### config.mk
export PLATFORM = asap7
export DESIGN_NAME = coin_credit_accumulator
export DESIGN_NICKNAME = d
export VERILOG_FILES = /design/src/rtl/coin_credit_accumulator.sv
export SDC_FILE = /design/constraint.sdc
export NUM_CORES = 1
export LEC_CHECK = 0
export BUFFER_PORTS_ARGS = -buffer_cell BUFx3_ASAP7_75t_R
export CAP_MARGIN = 20
export CELL_PAD_IN_SITES_DETAIL_PLACEMENT = 2
export CELL_PAD_IN_SITES_GLOBAL_PLACEMENT = 2
export CORE_AREA = 1 1 17 17.2
export CORNER = BC
export DETAILED_ROUTE_END_ITERATION = 6
export DIE_AREA = 0 0 18 18.2
export PLACE_DENSITY_LB_ADDON = 0.1
export SYNTH_ARGS = -nofsm -noshare
export SYNTH_HDL_FRONTEND = slang
export SYNTH_SLANG_ARGS = --single-unit
### constraint.sdc
# times in ps, capacitances in fF
create_clock -name clk -period 595 [get_ports clk]
set_input_delay 0 -clock clk [delete_from_list [all_inputs] [get_ports clk]]
set_output_delay 0 -clock clk [all_outputs]
set_load 0.5 [all_outputs]
### src/rtl/coin_credit_accumulator.sv
// Coin/card credit front end for the vending controller.
// Conditions four raw push-buttons (synchronise, debounce, rising-edge
// detect), keeps a running credit in cents, arbitrates purchases over a
// req/ack/nak handshake and returns unused credit on cancel.
module coin_credit_accumulator #(
    parameter int unsigned DEBOUNCE_CYCLES = 1000000,
    parameter int unsigned CREDIT_W        = 11,
    parameter int unsigned MAX_CREDIT      = 1000,
    parameter int unsigned QUARTER_VAL     = 25,
    parameter int unsigned DOLLAR_VAL      = 100
) (
    input  logic                clk,
    input  logic                rst_n,
    input  logic                quarter_btn,
    input  logic                dollar_btn,
    input  logic                card_btn,
    input  logic                cancel_btn,
    input  logic                vend_req,
    input  logic [CREDIT_W-1:0] vend_price,
    output logic                vend_ack,
    output logic                vend_nak,
    output logic [CREDIT_W-1:0] credit,
    output logic                card_active,
    output logic                coin_reject,
    output logic                change_valid,
    output logic [CREDIT_W-1:0] change_amount
);

    localparam int unsigned NBTN  = 4;
    localparam int unsigned B_QTR = 0;
    localparam int unsigned B_DOL = 1;
    localparam int unsigned B_CRD = 2;
    localparam int unsigned B_CAN = 3;

    localparam int unsigned CNT_W = (DEBOUNCE_CYCLES > 2) ? $clog2(DEBOUNCE_CYCLES) : 1;
    localparam logic [CNT_W-1:0]  CNT_LAST = CNT_W'(DEBOUNCE_CYCLES - 1);
    localparam logic [CREDIT_W:0] QTR_W    = (CREDIT_W+1)'(QUARTER_VAL);
    localparam logic [CREDIT_W:0] DOL_W    = (CREDIT_W+1)'(DOLLAR_VAL);
    localparam logic [CREDIT_W:0] MAX_W    = (CREDIT_W+1)'(MAX_CREDIT);

    typedef enum logic [1:0] {
        IDLE,
        CHECK,
        RESP
    } state_t;

    logic [NBTN-1:0]  raw;
    logic [NBTN-1:0]  sync1;
    logic [NBTN-1:0]  sync2;
    logic [NBTN-1:0]  deb;
    logic [NBTN-1:0]  deb_next;
    logic [NBTN-1:0]  evt;
    logic [CNT_W-1:0] cnt      [NBTN];
    logic [CNT_W-1:0] cnt_next [NBTN];

    state_t state, state_next;
    logic   ack_next, nak_next;
    logic   grant_cash, grant_card;

    logic [CREDIT_W-1:0] credit_next;
    logic [CREDIT_W-1:0] tmp;
    logic [CREDIT_W:0]   sum_q, sum_d;
    logic                cancel_ok;
    logic                reject_next;
    logic                card_next;
    logic [CREDIT_W-1:0] chg_amt_next;

    assign raw = {cancel_btn, card_btn, dollar_btn, quarter_btn};

    // Two-flop synchroniser for the asynchronous button inputs
    always_ff @(posedge clk or negedge rst_n) begin
        if (!rst_n) begin
            sync1 <= '0;
            sync2 <= '0;
        end else begin
            sync1 <= raw;
            sync2 <= sync1;
        end
    end

    // Debounce counters; the event fires in the cycle the debounced state rises,
    // so credit changes on the same edge that the debounced state flips
    always_comb begin
        deb_next = deb;
        evt      = '0;
        for (int unsigned i = 0; i < NBTN; i++) begin
            cnt_next[i] = '0;
            if (sync2[i] != deb[i]) begin
                if (cnt[i] == CNT_LAST) begin
                    deb_next[i] = sync2[i];
                    evt[i]      = sync2[i];
                end else begin
                    cnt_next[i] = cnt[i] + 1'b1;
                end
            end
        end
    end

    // Debounced state and counter registers
    always_ff @(posedge clk or negedge rst_n) begin
        if (!rst_n) begin
            deb <= '0;
            for (int unsigned i = 0; i < NBTN; i++) cnt[i] <= '0;
        end else begin
            deb <= deb_next;
            for (int unsigned i = 0; i < NBTN; i++) cnt[i] <= cnt_next[i];
        end
    end

    // Vend FSM next-state and handshake decisions
    always_comb begin
        state_next = state;
        ack_next   = vend_ack;
        nak_next   = vend_nak;
        grant_cash = 1'b0;
        grant_card = 1'b0;
        case (state)
            IDLE: begin
                if (vend_req) state_next = CHECK;
            end
            CHECK: begin
                if (card_active) begin
                    ack_next   = 1'b1;
                    grant_card = 1'b1;
                end else if (credit >= vend_price) begin
                    ack_next   = 1'b1;
                    grant_cash = 1'b1;
                end else begin
                    nak_next = 1'b1;
                end
                state_next = RESP;
            end
            RESP: begin
                if (!vend_req) begin
                    ack_next   = 1'b0;
                    nak_next   = 1'b0;
                    state_next = IDLE;
                end
            end
            default: state_next = IDLE;
        endcase
    end

    // Credit: deduct, then cancel zeroing, then quarter, then dollar
    always_comb begin
        tmp          = credit - (grant_cash ? vend_price : '0);
        cancel_ok    = evt[B_CAN] && (state == IDLE);
        chg_amt_next = cancel_ok ? credit : '0;
        reject_next  = 1'b0;
        sum_q        = '0;
        sum_d        = '0;
        if (cancel_ok) tmp = '0;
        if (evt[B_QTR]) begin
            sum_q = {1'b0, tmp} + QTR_W;
            if (sum_q <= MAX_W) tmp = sum_q[CREDIT_W-1:0];
            else                reject_next = 1'b1;
        end
        if (evt[B_DOL]) begin
            sum_d = {1'b0, tmp} + DOL_W;
            if (sum_d <= MAX_W) tmp = sum_d[CREDIT_W-1:0];
            else                reject_next = 1'b1;
        end
        credit_next = tmp;

        card_next = card_active;
        if (evt[B_CRD] && !card_active) card_next = 1'b1;
        if (grant_card || cancel_ok)    card_next = 1'b0;
    end

    // State, credit and registered outputs
    always_ff @(posedge clk or negedge rst_n) begin
        if (!rst_n) begin
            state         <= IDLE;
            vend_ack      <= 1'b0;
            vend_nak      <= 1'b0;
            credit        <= '0;
            card_active   <= 1'b0;
            coin_reject   <= 1'b0;
            change_valid  <= 1'b0;
            change_amount <= '0;
        end else begin
            state         <= state_next;
            vend_ack      <= ack_next;
            vend_nak      <= nak_next;
            credit        <= credit_next;
            card_active   <= card_next;
            coin_reject   <= reject_next;
            change_valid  <= cancel_ok;
            change_amount <= chg_amt_next;
        end
    end

endmodule

# Word-level counts from Yosys, hierarchy flattened
# Cells that the tools add are included.
dict set report word_totals {
  ff_bits 121
  latchBits 0
  ram_bits 0
  romBits 0
  output_inout_bits 27
  memories 0
}
dict set report classes {
  n_addsub 7
  multipliers 0
  div_mod_pow 0
  order_cmp 3
  eq_ne 15
  shift 0
  mux 44
  n_bitwise 0
  n_reduce_logical 14
}
# op count
set op_table {}
lappend op_table {{20-bit two-way mux} 8}
lappend op_table {{20-bit by 1-bit adder with 20-bit output, second input constant} 4}
lappend op_table {{20-bit == test, second input constant} 4}
lappend op_table {{11-bit two-way mux} 7}
lappend op_table {{12-bit by 10-bit <= comparator with 1-bit output, second input constant} 2}
lappend op_table {{1-bit two-way mux} 24}
lappend op_table {{11-bit by 5-bit adder with 12-bit output, second input constant} 1}
lappend op_table {{11-bit by 7-bit adder with 12-bit output, second input constant} 1}
lappend op_table {{11-bit >= comparator} 1}
lappend op_table {{11-bit subtractor} 1}
lappend op_table {{2-bit AND reduction} 5}
lappend op_table {{2-bit != test, second input constant} 4}
lappend op_table {{2-bit one-hot mux with 3 select lines} 1}
lappend op_table {{2-bit two-way mux} 2}
lappend op_table {{1-bit != test} 4}
lappend op_table {{1-bit one-hot mux with 2 select lines} 2}
lappend op_table {{4-bit AND reduction} 1}
lappend op_table {{2-bit nonzero test} 2}
lappend op_table {{3-bit != test, second input constant} 1}
lappend op_table {{3-bit AND reduction} 1}
lappend op_table {{2-bit by 1-bit == test with 1-bit output, second input constant} 1}
lappend op_table {{2-bit == test, second input constant} 1}
lappend op_table {{1-bit logical AND} 2}
lappend op_table {{2-bit logical NOT} 1}
lappend op_table {{2 further kinds} 2}

# Logic depth before layout (Yosys ltp)
# Gate-level depths: netlist of run 1.
dict set report logic_depth {
  word_depth 15
  ltp_mapped 17
}

# Worst setup path before layout of run 1
# Ideal clock, no wire load.
dict set report synth_path {
  path_kind {reg-to-reg}
  from {register credit[9]}
  to {register credit[3]}
  setup_ps 14.7
  arrival_time_ps 457.8
  path_slack_ps 122.5
  path_stages_with_launch 16
  path_buffers 1
  synth_period_minus_slack_ps 472.5
  cell_sequence {DFFASRHQNx1 > BUFx6f > XOR2x2 > AND5x2 > AND5x2 > OA31x2 > XNOR2x2 > OR4x1 > AO32x1 > AO21x2 > OA211x2 > OA211x2 > OR4x2 > AOI211x1 > AND3x1 > XNOR2x2}
}
dict set report synth_between {
  elab_chain_cells 15
}
# element line
set synth_lines {}
lappend synth_lines {{start: declaration} 22} ;# output logic [CREDIT_W-1:0] credit,
lappend synth_lines {{start signal: assignment} 185} ;# credit <= credit_next;
lappend synth_lines {{11-bit >= comparator} 125} ;# end else if (credit >= vend_price) begin
lappend synth_lines {{1-bit two-way mux} 125}
lappend synth_lines {{1-bit two-way mux} 122} ;# if (card_active) begin
lappend synth_lines {{1-bit two-way mux} 117} ;# case (state)
lappend synth_lines {{11-bit two-way mux} 146} ;# tmp = credit - (grant_cash ? vend_price : '0);
lappend synth_lines {{11-bit subtractor (*)} 146}
lappend synth_lines {{11-bit two-way mux (*)} 152} ;# if (cancel_ok) tmp = '0;
lappend synth_lines {{11-bit by 5-bit adder with 12-bit output} 154} ;# sum_q = {1'b0, tmp} + QTR_W;
lappend synth_lines {{12-bit by 10-bit <= comparator with 1-bit output} 155} ;# if (sum_q <= MAX_W) tmp = sum_q[CREDIT_W-1:0];
lappend synth_lines {{11-bit two-way mux} 155}
lappend synth_lines {{11-bit two-way mux (*)} 153} ;# if (evt[B_QTR]) begin
lappend synth_lines {{11-bit by 7-bit adder with 12-bit output} 159} ;# sum_d = {1'b0, tmp} + DOL_W;
lappend synth_lines {{12-bit by 10-bit <= comparator with 1-bit output} 160} ;# if (sum_d <= MAX_W) tmp = sum_d[CREDIT_W-1:0];
lappend synth_lines {{11-bit two-way mux} 160}
lappend synth_lines {{11-bit two-way mux (*)} 158} ;# if (evt[B_DOL]) begin
lappend synth_lines {{via credit_next[3]} 60} ;# logic [CREDIT_W-1:0] credit_next;
# The timed path passes the listed nets; every way through them passes the cells marked *.
# A chain may end at the register's enable or synchronous reset.

# Worst setup path after layout of run 1
# Ends and elaborated chain as after synthesis.

==> results by group, run 1 <==
Worst setup path
  – WP buf/inv: 2
  – CP Capture Type: flop
  – Crit path DAT: 578 ps
  – Worst Setup Path Type: flop to flop
  – Peak per-stage delay on the critical path: 66 ps
  – Worst-path cell chain: XOR2x2 -> AND5x2 -> AND5x2 -> OA31x2 -> XNOR2x2 -> OR4x1 -> AO32x1 -> AO21x2 -> BUFx2 -> INVx2 -> AO211x2 -> XNOR2x2 -> OR4x2 -> AOI211x1 -> AND3x1 -> XNOR2x2
  – Worst path most repeated cell: XNOR2x2
  – Delay-heaviest family, CP: simple AND/OR/NAND/NOR gates
  – Critical-path top delay cell: DFFASRHQNx1
  – CP Launch Type: flop
  – Crit Path Max Fanout: 8
  – Worst EP required: 642 ps

Finish
  – Layout cell share with drive strength beyond 1: 0.308
  – Fillers: 1668
  – Design Area, Final: 127 um2
  – Layout net count: 970
  – Area delta synth->final: 17.5%
  – Non-filler instance count after layout: 1083
  – Antenna diode count: 0

Routing
  – Drt wl/cell: 2.26 um
  – Vias: 7640
  – DRT antenna net count: 0
  – Vias per cell: 7.05
  – Residual DRC: 0
  – Total Wirelength: 2450 um
  – Starting DRC count in detailed routing: 141
  – Pre-antenna DRT Iters: 4

CTS
  – Resize count post-CTS: 0
  – # clock sinks: 121
  – CTS tree: built
  – Clock Pin Slew Worst Setup and Hold Paths: 11 ps
  – Cts hold-fix bufs: 36
  – Clock root cell: BUFx4
  – Worst-Skew Late Latency: 67 ps
  – H-tree levels: 4
  – CTS Buffer Depth: 2
  – CTS Buf Count: 17
  – Setup Buffers After CTS: 0

Power
  – Max VDD drop: 2.58 mV
  – Final total power: 0.00109 W
  – P per Cell Area: 8560 nW/um2
  – Lkg Pwr: 66.3 nW

Outcome
  – Status: finished, violations left
  – Failing checks: hold timing

Synthesis
  – Yosys reg bits: 121
  – Synth Area per Inst: 0.144 um2
  – Cells after synthesis: 751
  – Share of the yosys chip area belonging to registers: 0.423
  – Synth unique cells: 44
  – Post-Syn Area: 108 um2
  – YS warnings: 1

STA
  – Fmax: 1880 MHz
  – RSZ-0062 raised after global routing: no
  – Final hold viol count: 1
  – # setup viols final: 0
  – Setup TNS: 0 ps
  – Fin crit period: 531 ps
  – Final Skew: 10.1 ps
  – Hold slack: -1.30 ps
  – Worst-Margin Slew: 222 ps
  – Fin crit share: 0.893
  – Final Max Tran Viols: 0
  – Slew Limit Headroom: 0.305

Floorplan
  – Core Area: 254 um2
  – Rows: 59
  – Die Wd: 18 um
  – Die Ht: 18.2 um
  – Die area: 328 um2
  – Initial Util: 0.427
  – Boundary pin count: 45

Placement
  – Placed insts: 1015
  – Dpl hpwl: 1810 um
  – I/O Buffers: 44
  – RePlAce Congestion: 0.576
  – Placed Area: 119 um2

Flow run
  – # Max-Cap Violations: 0

Global route
  – First-pass GRT wire length: 3920 um
  – Total grt overflow: 0
  – GRT Resource Usage Total: 0.0926
  – Largest net degree at the start of global routing: 68
  – Vias in the first global route: 7529

Min path
  – Min-delay worst type: primary input to flop
[logic make-up (layout without fill, tap and decap cells)]
family / Yosys count / after routing / synth area share
buf+inv: 99 / 193 / 0.0488
compound gates: 97 / 97 / 0.117
simple gates: 366 / 366 / 0.313
other cells: 1 / 121 / 0.000404
xor+xnor: 59 / 59 / 0.0880
flops: 121 / 121 / 0.423
fa+ha+maj: 8 / 8 / 0.00969
[sequential cells by signal (all words and copies together), names as in the netlist]
register / flops
state: 2
cnt: 80
sync2: 4
deb: 4
coin_reject: 1
change_amount: 11
vend_nak: 1
credit: 11
change_valid: 1
card_active: 1
vend_ack: 1
sync1: 4
[layout make-up]
cell class	instances	area [um2]	share of cell area
Tie cell	121	5.29	0.0416
Clock inverter	8	0.671	0.00527
Inverter	78	3.44	0.0270
Multi-Input combinational cell	530	57.2	0.449
Sequential cell	121	45.9	0.360
Timing Repair Buffer	83	6.74	0.0529
Tap cell	118	3.44	0.0270
Clock buffer	24	4.72	0.0371
[Yosys cell counts, drive strengths merged]
cell type / n / area share
OAI22: 2 / 0.0027
OA211: 13 / 0.014
AO31: 4 / 0.0086
AND3: 98 / 0.079
XNOR2: 32 / 0.048
INV: 78 / 0.032
NAND2: 68 / 0.055
MAJ: 8 / 0.0097
DFFASRHQN: 121 / 0.42
AOI22: 1 / 0.0013
OA21: 13 / 0.012
OR5: 8 / 0.0086
AND5: 14 / 0.018
AO32: 3 / 0.0032
AOI21: 4 / 0.0043
BUF: 21 / 0.017
AO221: 4 / 0.0054
OA22: 3 / 0.0040
XOR2: 27 / 0.040
AO21: 21 / 0.017
OR2: 32 / 0.026
OR3: 59 / 0.048
OAI21: 15 / 0.016
NOR3: 3 / 0.0044
AO222: 1 / 0.0016
TIEHI: 1 / 0.00040
NOR2: 18 / 0.015
OA31: 5 / 0.010
AO211: 6 / 0.013
AND4: 14 / 0.013
AND2: 36 / 0.030
NAND3: 3 / 0.0044
OR4: 13 / 0.012
AOI211: 2 / 0.0032
[path summary, 6_finish.rpt]
path	start	endpoint	slack [ps]	cells after the start
max reg2reg	credit[9]	credit[3]	64	16
min in group asynchronous	rst_n	cnt[22]	0.9	5
max	credit[9]	credit[3]	64	16
max in group asynchronous	rst_n	deb[0]	528	5
min reg2reg	sync1[0]	sync2[0]	29	1
min	vend_price[9]	credit[10]	-1	5
[layout by cell type, fill, tap and decap left out, types with 4 or more instances in the layout]
cell	Yosys	routed
OA31x2	5	5
XOR2x2	26	26
AO21x1	20	20
DFFASRHQNx1	121	121
MAJx2	8	8
AO211x2	6	6
BUFx2	15	37
OR3x1	58	58
OR2x2	32	32
OA211x2	13	13
XNOR2x1	4	4
OA21x2	13	13
NAND2x1	68	68
AND4x1	14	14
BUFx3	2	47
BUFx10	0	16
XNOR2x2	28	28
OAI21x1	15	15
AO221x1	4	4
INVx1	76	76
AND2x2	35	35
INVx4	0	4
AO31x2	4	4
AOI21x1	4	4
AND3x1	98	98
OR4x1	12	12
TIEHIx1	1	121
BUFx12	0	4
OR5x1	8	8
NOR2x1	18	18
AND5x1	12	12
[metal layers]
layer | GRT usage | routed length (um) | vias up | share of wire
M1 | - | - | 2879 | -
M2 | 0.205 | 968 | 4475 | 0.39
M3 | 0.206 | 1330 | 259 | 0.54
M4 | 0.0197 | 130 | 27 | 0.053
M5 | 0.0171 | 25 | 0 | 0.010
M6 | 0 | 0 | 0 | 0
M7 | 0 | 0 | - | 0
[tightest hold or removal path: stages]
cell and delay, ps:
BUFx3 14, AO32x1 18, AO21x2 19, BUFx2 15, INVx2 8
[through the flow]
| stage | worst slack, ps | hold slack (ps) | util |
|---|---|---|---|
| 2_1_floorplan | 123 | -16.9 | - |
| 3_3_place_gp | 91.7 | 0.217 | 0.470 |
| 3_5_place_dp | 86.0 | 0.233 | 0.470 |
| 4_1_cts | 71.3 | 1.13 | 0.502 |
| 5_1_grt | 50.4 | 0.230 | 0.502 |
| 6_report | 63.7 | -1.30 | 0.502 |
[power breakdown]
group / internal [W] / switching (W) / total [W] / leakage (nW)
sequential: 0.000219 / 0.0000476 / 0.000267 / 12.5
combinational: 0.000228 / 0.000228 / 0.000456 / 48.9
clock: 0.000229 / 0.000137 / 0.000366 / 4.96
No activity file was read; power rests on OpenSTA's default activity.
==> inputs of run 2 (changes only) <==
--- a/config.mk
+++ b/config.mk
@@ -9,10 +9,10 @@
 export CAP_MARGIN = 20
 export CELL_PAD_IN_SITES_DETAIL_PLACEMENT = 2
 export CELL_PAD_IN_SITES_GLOBAL_PLACEMENT = 2
-export CORE_AREA = 1 1 17 17.2
+export CORE_AREA = 1 1 20.1 14.6
 export CORNER = BC
 export DETAILED_ROUTE_END_ITERATION = 6
-export DIE_AREA = 0 0 18 18.2
+export DIE_AREA = 0 0 21.1 15.6
 export PLACE_DENSITY_LB_ADDON = 0.1
 export SYNTH_ARGS = -nofsm -noshare
 export SYNTH_HDL_FRONTEND = slang
==> results by group, run 2 (same netlist as run 1, synthesis figures left out) <==
Outcome
  – Status: complete, no violations

Routing
  – Drt wl/cell: 2.36 um (+4.1%)
  – Total Wirelength: 2510 um (+2.5%)
  – M2 wire length: 1080 um (+11%)
  – DR WL M4: 166 um (+28%)
  – DRT antenna net count: 0 (unchanged)
  – Vias: 7735 (+1.2%)
  – Residual DRC: 0 (unchanged)
  – Starting DRC count in detailed routing: 204 (+45%)
  – Vias per cell: 7.26 (+2.9%)
  – Pre-antenna DRT Iters: 4 (unchanged)
  – M3 WL: 1230 um (-7.2%)

Power
  – Clock Power Share: 0.342 (+0.006)
  – Lkg Pwr: 66.9 nW (+0.79%)
  – Internal: 0.000689 W (+1.7%)
  – Reg power frac: 0.242 (-0.003)
  – Max VDD drop: 2.64 mV (+2.2%)
  – P_sw: 0.000418 W (+1.1%)
  – Combinational share of power: 0.416 (-0.003)
  – Sw frac: 0.378 (-0.00141)
  – P per Cell Area: 8690 nW/um2 (+1.5%)

Floorplan
  – Die area: 329 um2 (+0.48%)
  – Die Wd: 21.1 um (+17%)
  – Die Ht: 15.6 um (-14%)
  – Rows: 50 (-15%)
  – Core Area: 257 um2 (+1.4%)
  – Initial Util: 0.421 (-0.00593)
  – Boundary pin count: 45 (unchanged)

Finish
  – Core Util, Final: 0.495 (-0.00702)
  – Most frequent cells in the layout: 121 x DFFASRHQNx1, 121 x TIEHIx1, 98 x AND3x1
  – Layout cell share with drive strength beyond 1: 0.308 (+0.000717)
  – Layout net count: 971 (+0.10%)
  – Most flops, register: cnt
  – Fillers: 1644 (-1.4%)
  – Max FFs per register: 80 (unchanged)
  – Antenna diode count: 0 (unchanged)
  – Area delta synth->final: 17.5% (about the same)
  – Biggest regs: cnt (80), change_amount (11), credit (11)

Placement
  – Dpl hpwl: 1830 um (+1.1%)
  – RePlAce Congestion: 0.592 (+2.9%)
  – I/O Buffers: 44 (unchanged)

CTS
  – CTS Buffer Depth: 2 (unchanged)
  – CTS Buf Count: 17 (unchanged)
  – CTS tree: built
  – Setup Buffers After CTS: 0 (unchanged)
  – H-tree levels: 4 (unchanged)
  – Clock Pin Slew Worst Setup and Hold Paths: 12 ps (about the same)
  – Clock root cell: BUFx4
  – Worst-Skew Late Latency: 64 ps (-4 ps)
  – # clock sinks: 121 (unchanged)

Worst setup path
  – Critical-path top delay cell: DFFASRHQNx1
  – WP buf/inv: 2 (unchanged)
  – Worst path most repeated cell: XNOR2x2
  – R2R setup slack: 65 ps (about the same)
  – Worst Setup Path Type: flop to flop
  – Worst EP required: 643 ps (about the same)
  – Crit path DAT: 578 ps (about the same)
  – Crit Path Max Fanout: 8 (unchanged)
  – CP Launch Type: flop
  – Worst-path cell chain: XOR2x2 -> AND5x2 -> AND5x2 -> OA31x2 -> XNOR2x2 -> OR4x1 -> AO32x1 -> AO21x2 -> BUFx2 -> INVx2 -> AO211x2 -> XNOR2x2 -> OR4x2 -> AOI211x1 -> AND3x1 -> XNOR2x2
  – Peak per-stage delay on the critical path: 65 ps (about the same)
  – CP Capture Type: flop
  – Delay-heaviest family, CP: simple AND/OR/NAND/NOR gates

STA
  – Worst-Margin Slew: 141 ps (-81.4 ps)
  – # setup viols final: 0 (unchanged)
  – Fin crit period: 530 ps (-1.40 ps)
  – Setup TNS: 0 ps (unchanged)
  – Fin crit share: 0.891 (-0.00235)
  – Final hold viol count: 0 (-1)
  – RSZ-0062 raised after global routing: no
  – Final Max Tran Viols: 0 (unchanged)
  – Slew Limit Headroom: 0.560 (+0.254)
  – Fmax: 1890 MHz (+0.26%)
  – Final Skew: 4.60 ps (-5.53 ps)

Global route
  – Total grt overflow: 0 (unchanged)
  – Largest net degree at the start of global routing: 72 (+5.9%)
  – First-pass GRT wire length: 4000 um (+2.2%)
  – Vias in the first global route: 7574 (+0.60%)
  – GRT Resource Usage Total: 0.0943 (+0.00165)

Flow run
  – # Max-Cap Violations: 0 (unchanged)

Min path
  – Min-delay worst type: primary input to asynchronous set/reset pin
[run 2: cell types whose count changed in the layout (fill, tap and decap cells not counted)]
| cell | before | now |
|---|---|---|
| INVx5 | 1 | 3 |
| BUFx16f | 0 | 1 |
| BUFx3 | 47 | 46 |
| INVx4 | 4 | 3 |
| INVx3 | 3 | 0 |
| BUFx2 | 37 | 39 |
| BUFx12 | 4 | 5 |
[run 2: final cells by class]
class / count / area [um2] / area share
Sequential cell: 121 / 45.9 / 0.360
Timing Repair Buffer: 84 / 7.04 / 0.0553
Clock buffer: 26 / 5.03 / 0.0395
Multi-Input combinational cell: 530 / 57.2 / 0.449
Tap cell: 100 / 2.92 / 0.0229
Clock inverter: 6 / 0.569 / 0.00447
Inverter: 78 / 3.44 / 0.0270
Tie cell: 121 / 5.29 / 0.0416
[run 2: per-stage QoR]
| step | power (W) | setup slack (ps) | area [um2] | hold slack, ps | std cells |
|---|---|---|---|---|---|
| 2_1_floorplan | 0.000653 | 123 | 114 | -16.9 | 871 |
| 3_3_place_gp | 0.000713 | 93.0 | 119 | 0.240 | 996 |
| 3_5_place_dp | 0.000720 | 80.8 | 119 | 0.268 | 996 |
| 4_1_cts | 0.00111 | 72.4 | 127 | 0.457 | 1064 |
| 5_1_grt | 0.00114 | 56.6 | 127 | 3.74 | 1066 |
| 6_report | 0.00111 | 65.1 | 127 | 1.84 | 1066 |
[run 2: final timing paths]
kind                             from   endpoint  cells after the start
max                         credit[9]  credit[3]                     16
min                             rst_n    cnt[78]                      5
max reg2reg                 credit[9]  credit[3]                     16
min reg2reg                  sync1[3]   sync2[3]                      1
max in group asynchronous       rst_n    cnt[13]                      6
min in group clk           dollar_btn   sync1[1]                      7
[run 2: tightest hold or removal path, cell delays in order]
cell	delay (ps)
BUFx2	10
BUFx2	12
BUFx2	12
BUFx3	15
BUFx3	42
[run 2: repair_timing]
item | in CTS | in global routing
resized for setup | 0 | 0
endpoints found under the hold margin | 80 | 1
hold buffers | 36 | 1
[run 2: layer usage]
metal  vias up  track usage  share of wire
M7           -            0              0
M3         304        0.187           0.49
M4          34       0.0259          0.066
M2        4518        0.229           0.43
M5           0       0.0175          0.014
M6           0            0              0
M1        2879            -              -
[run 2: power groups by stage]
stage | sequential [W] | combinational (W) | clock [W]
after floorplan | 0.000238 | 0.000415 | 0
after global placement | 0.000270 | 0.000443 | 0
after detailed placement | 0.000271 | 0.000449 | 0
after CTS | 0.000267 | 0.000457 | 0.000384
after global routing | 0.000270 | 0.000479 | 0.000394
final | 0.000268 | 0.000460 | 0.000378
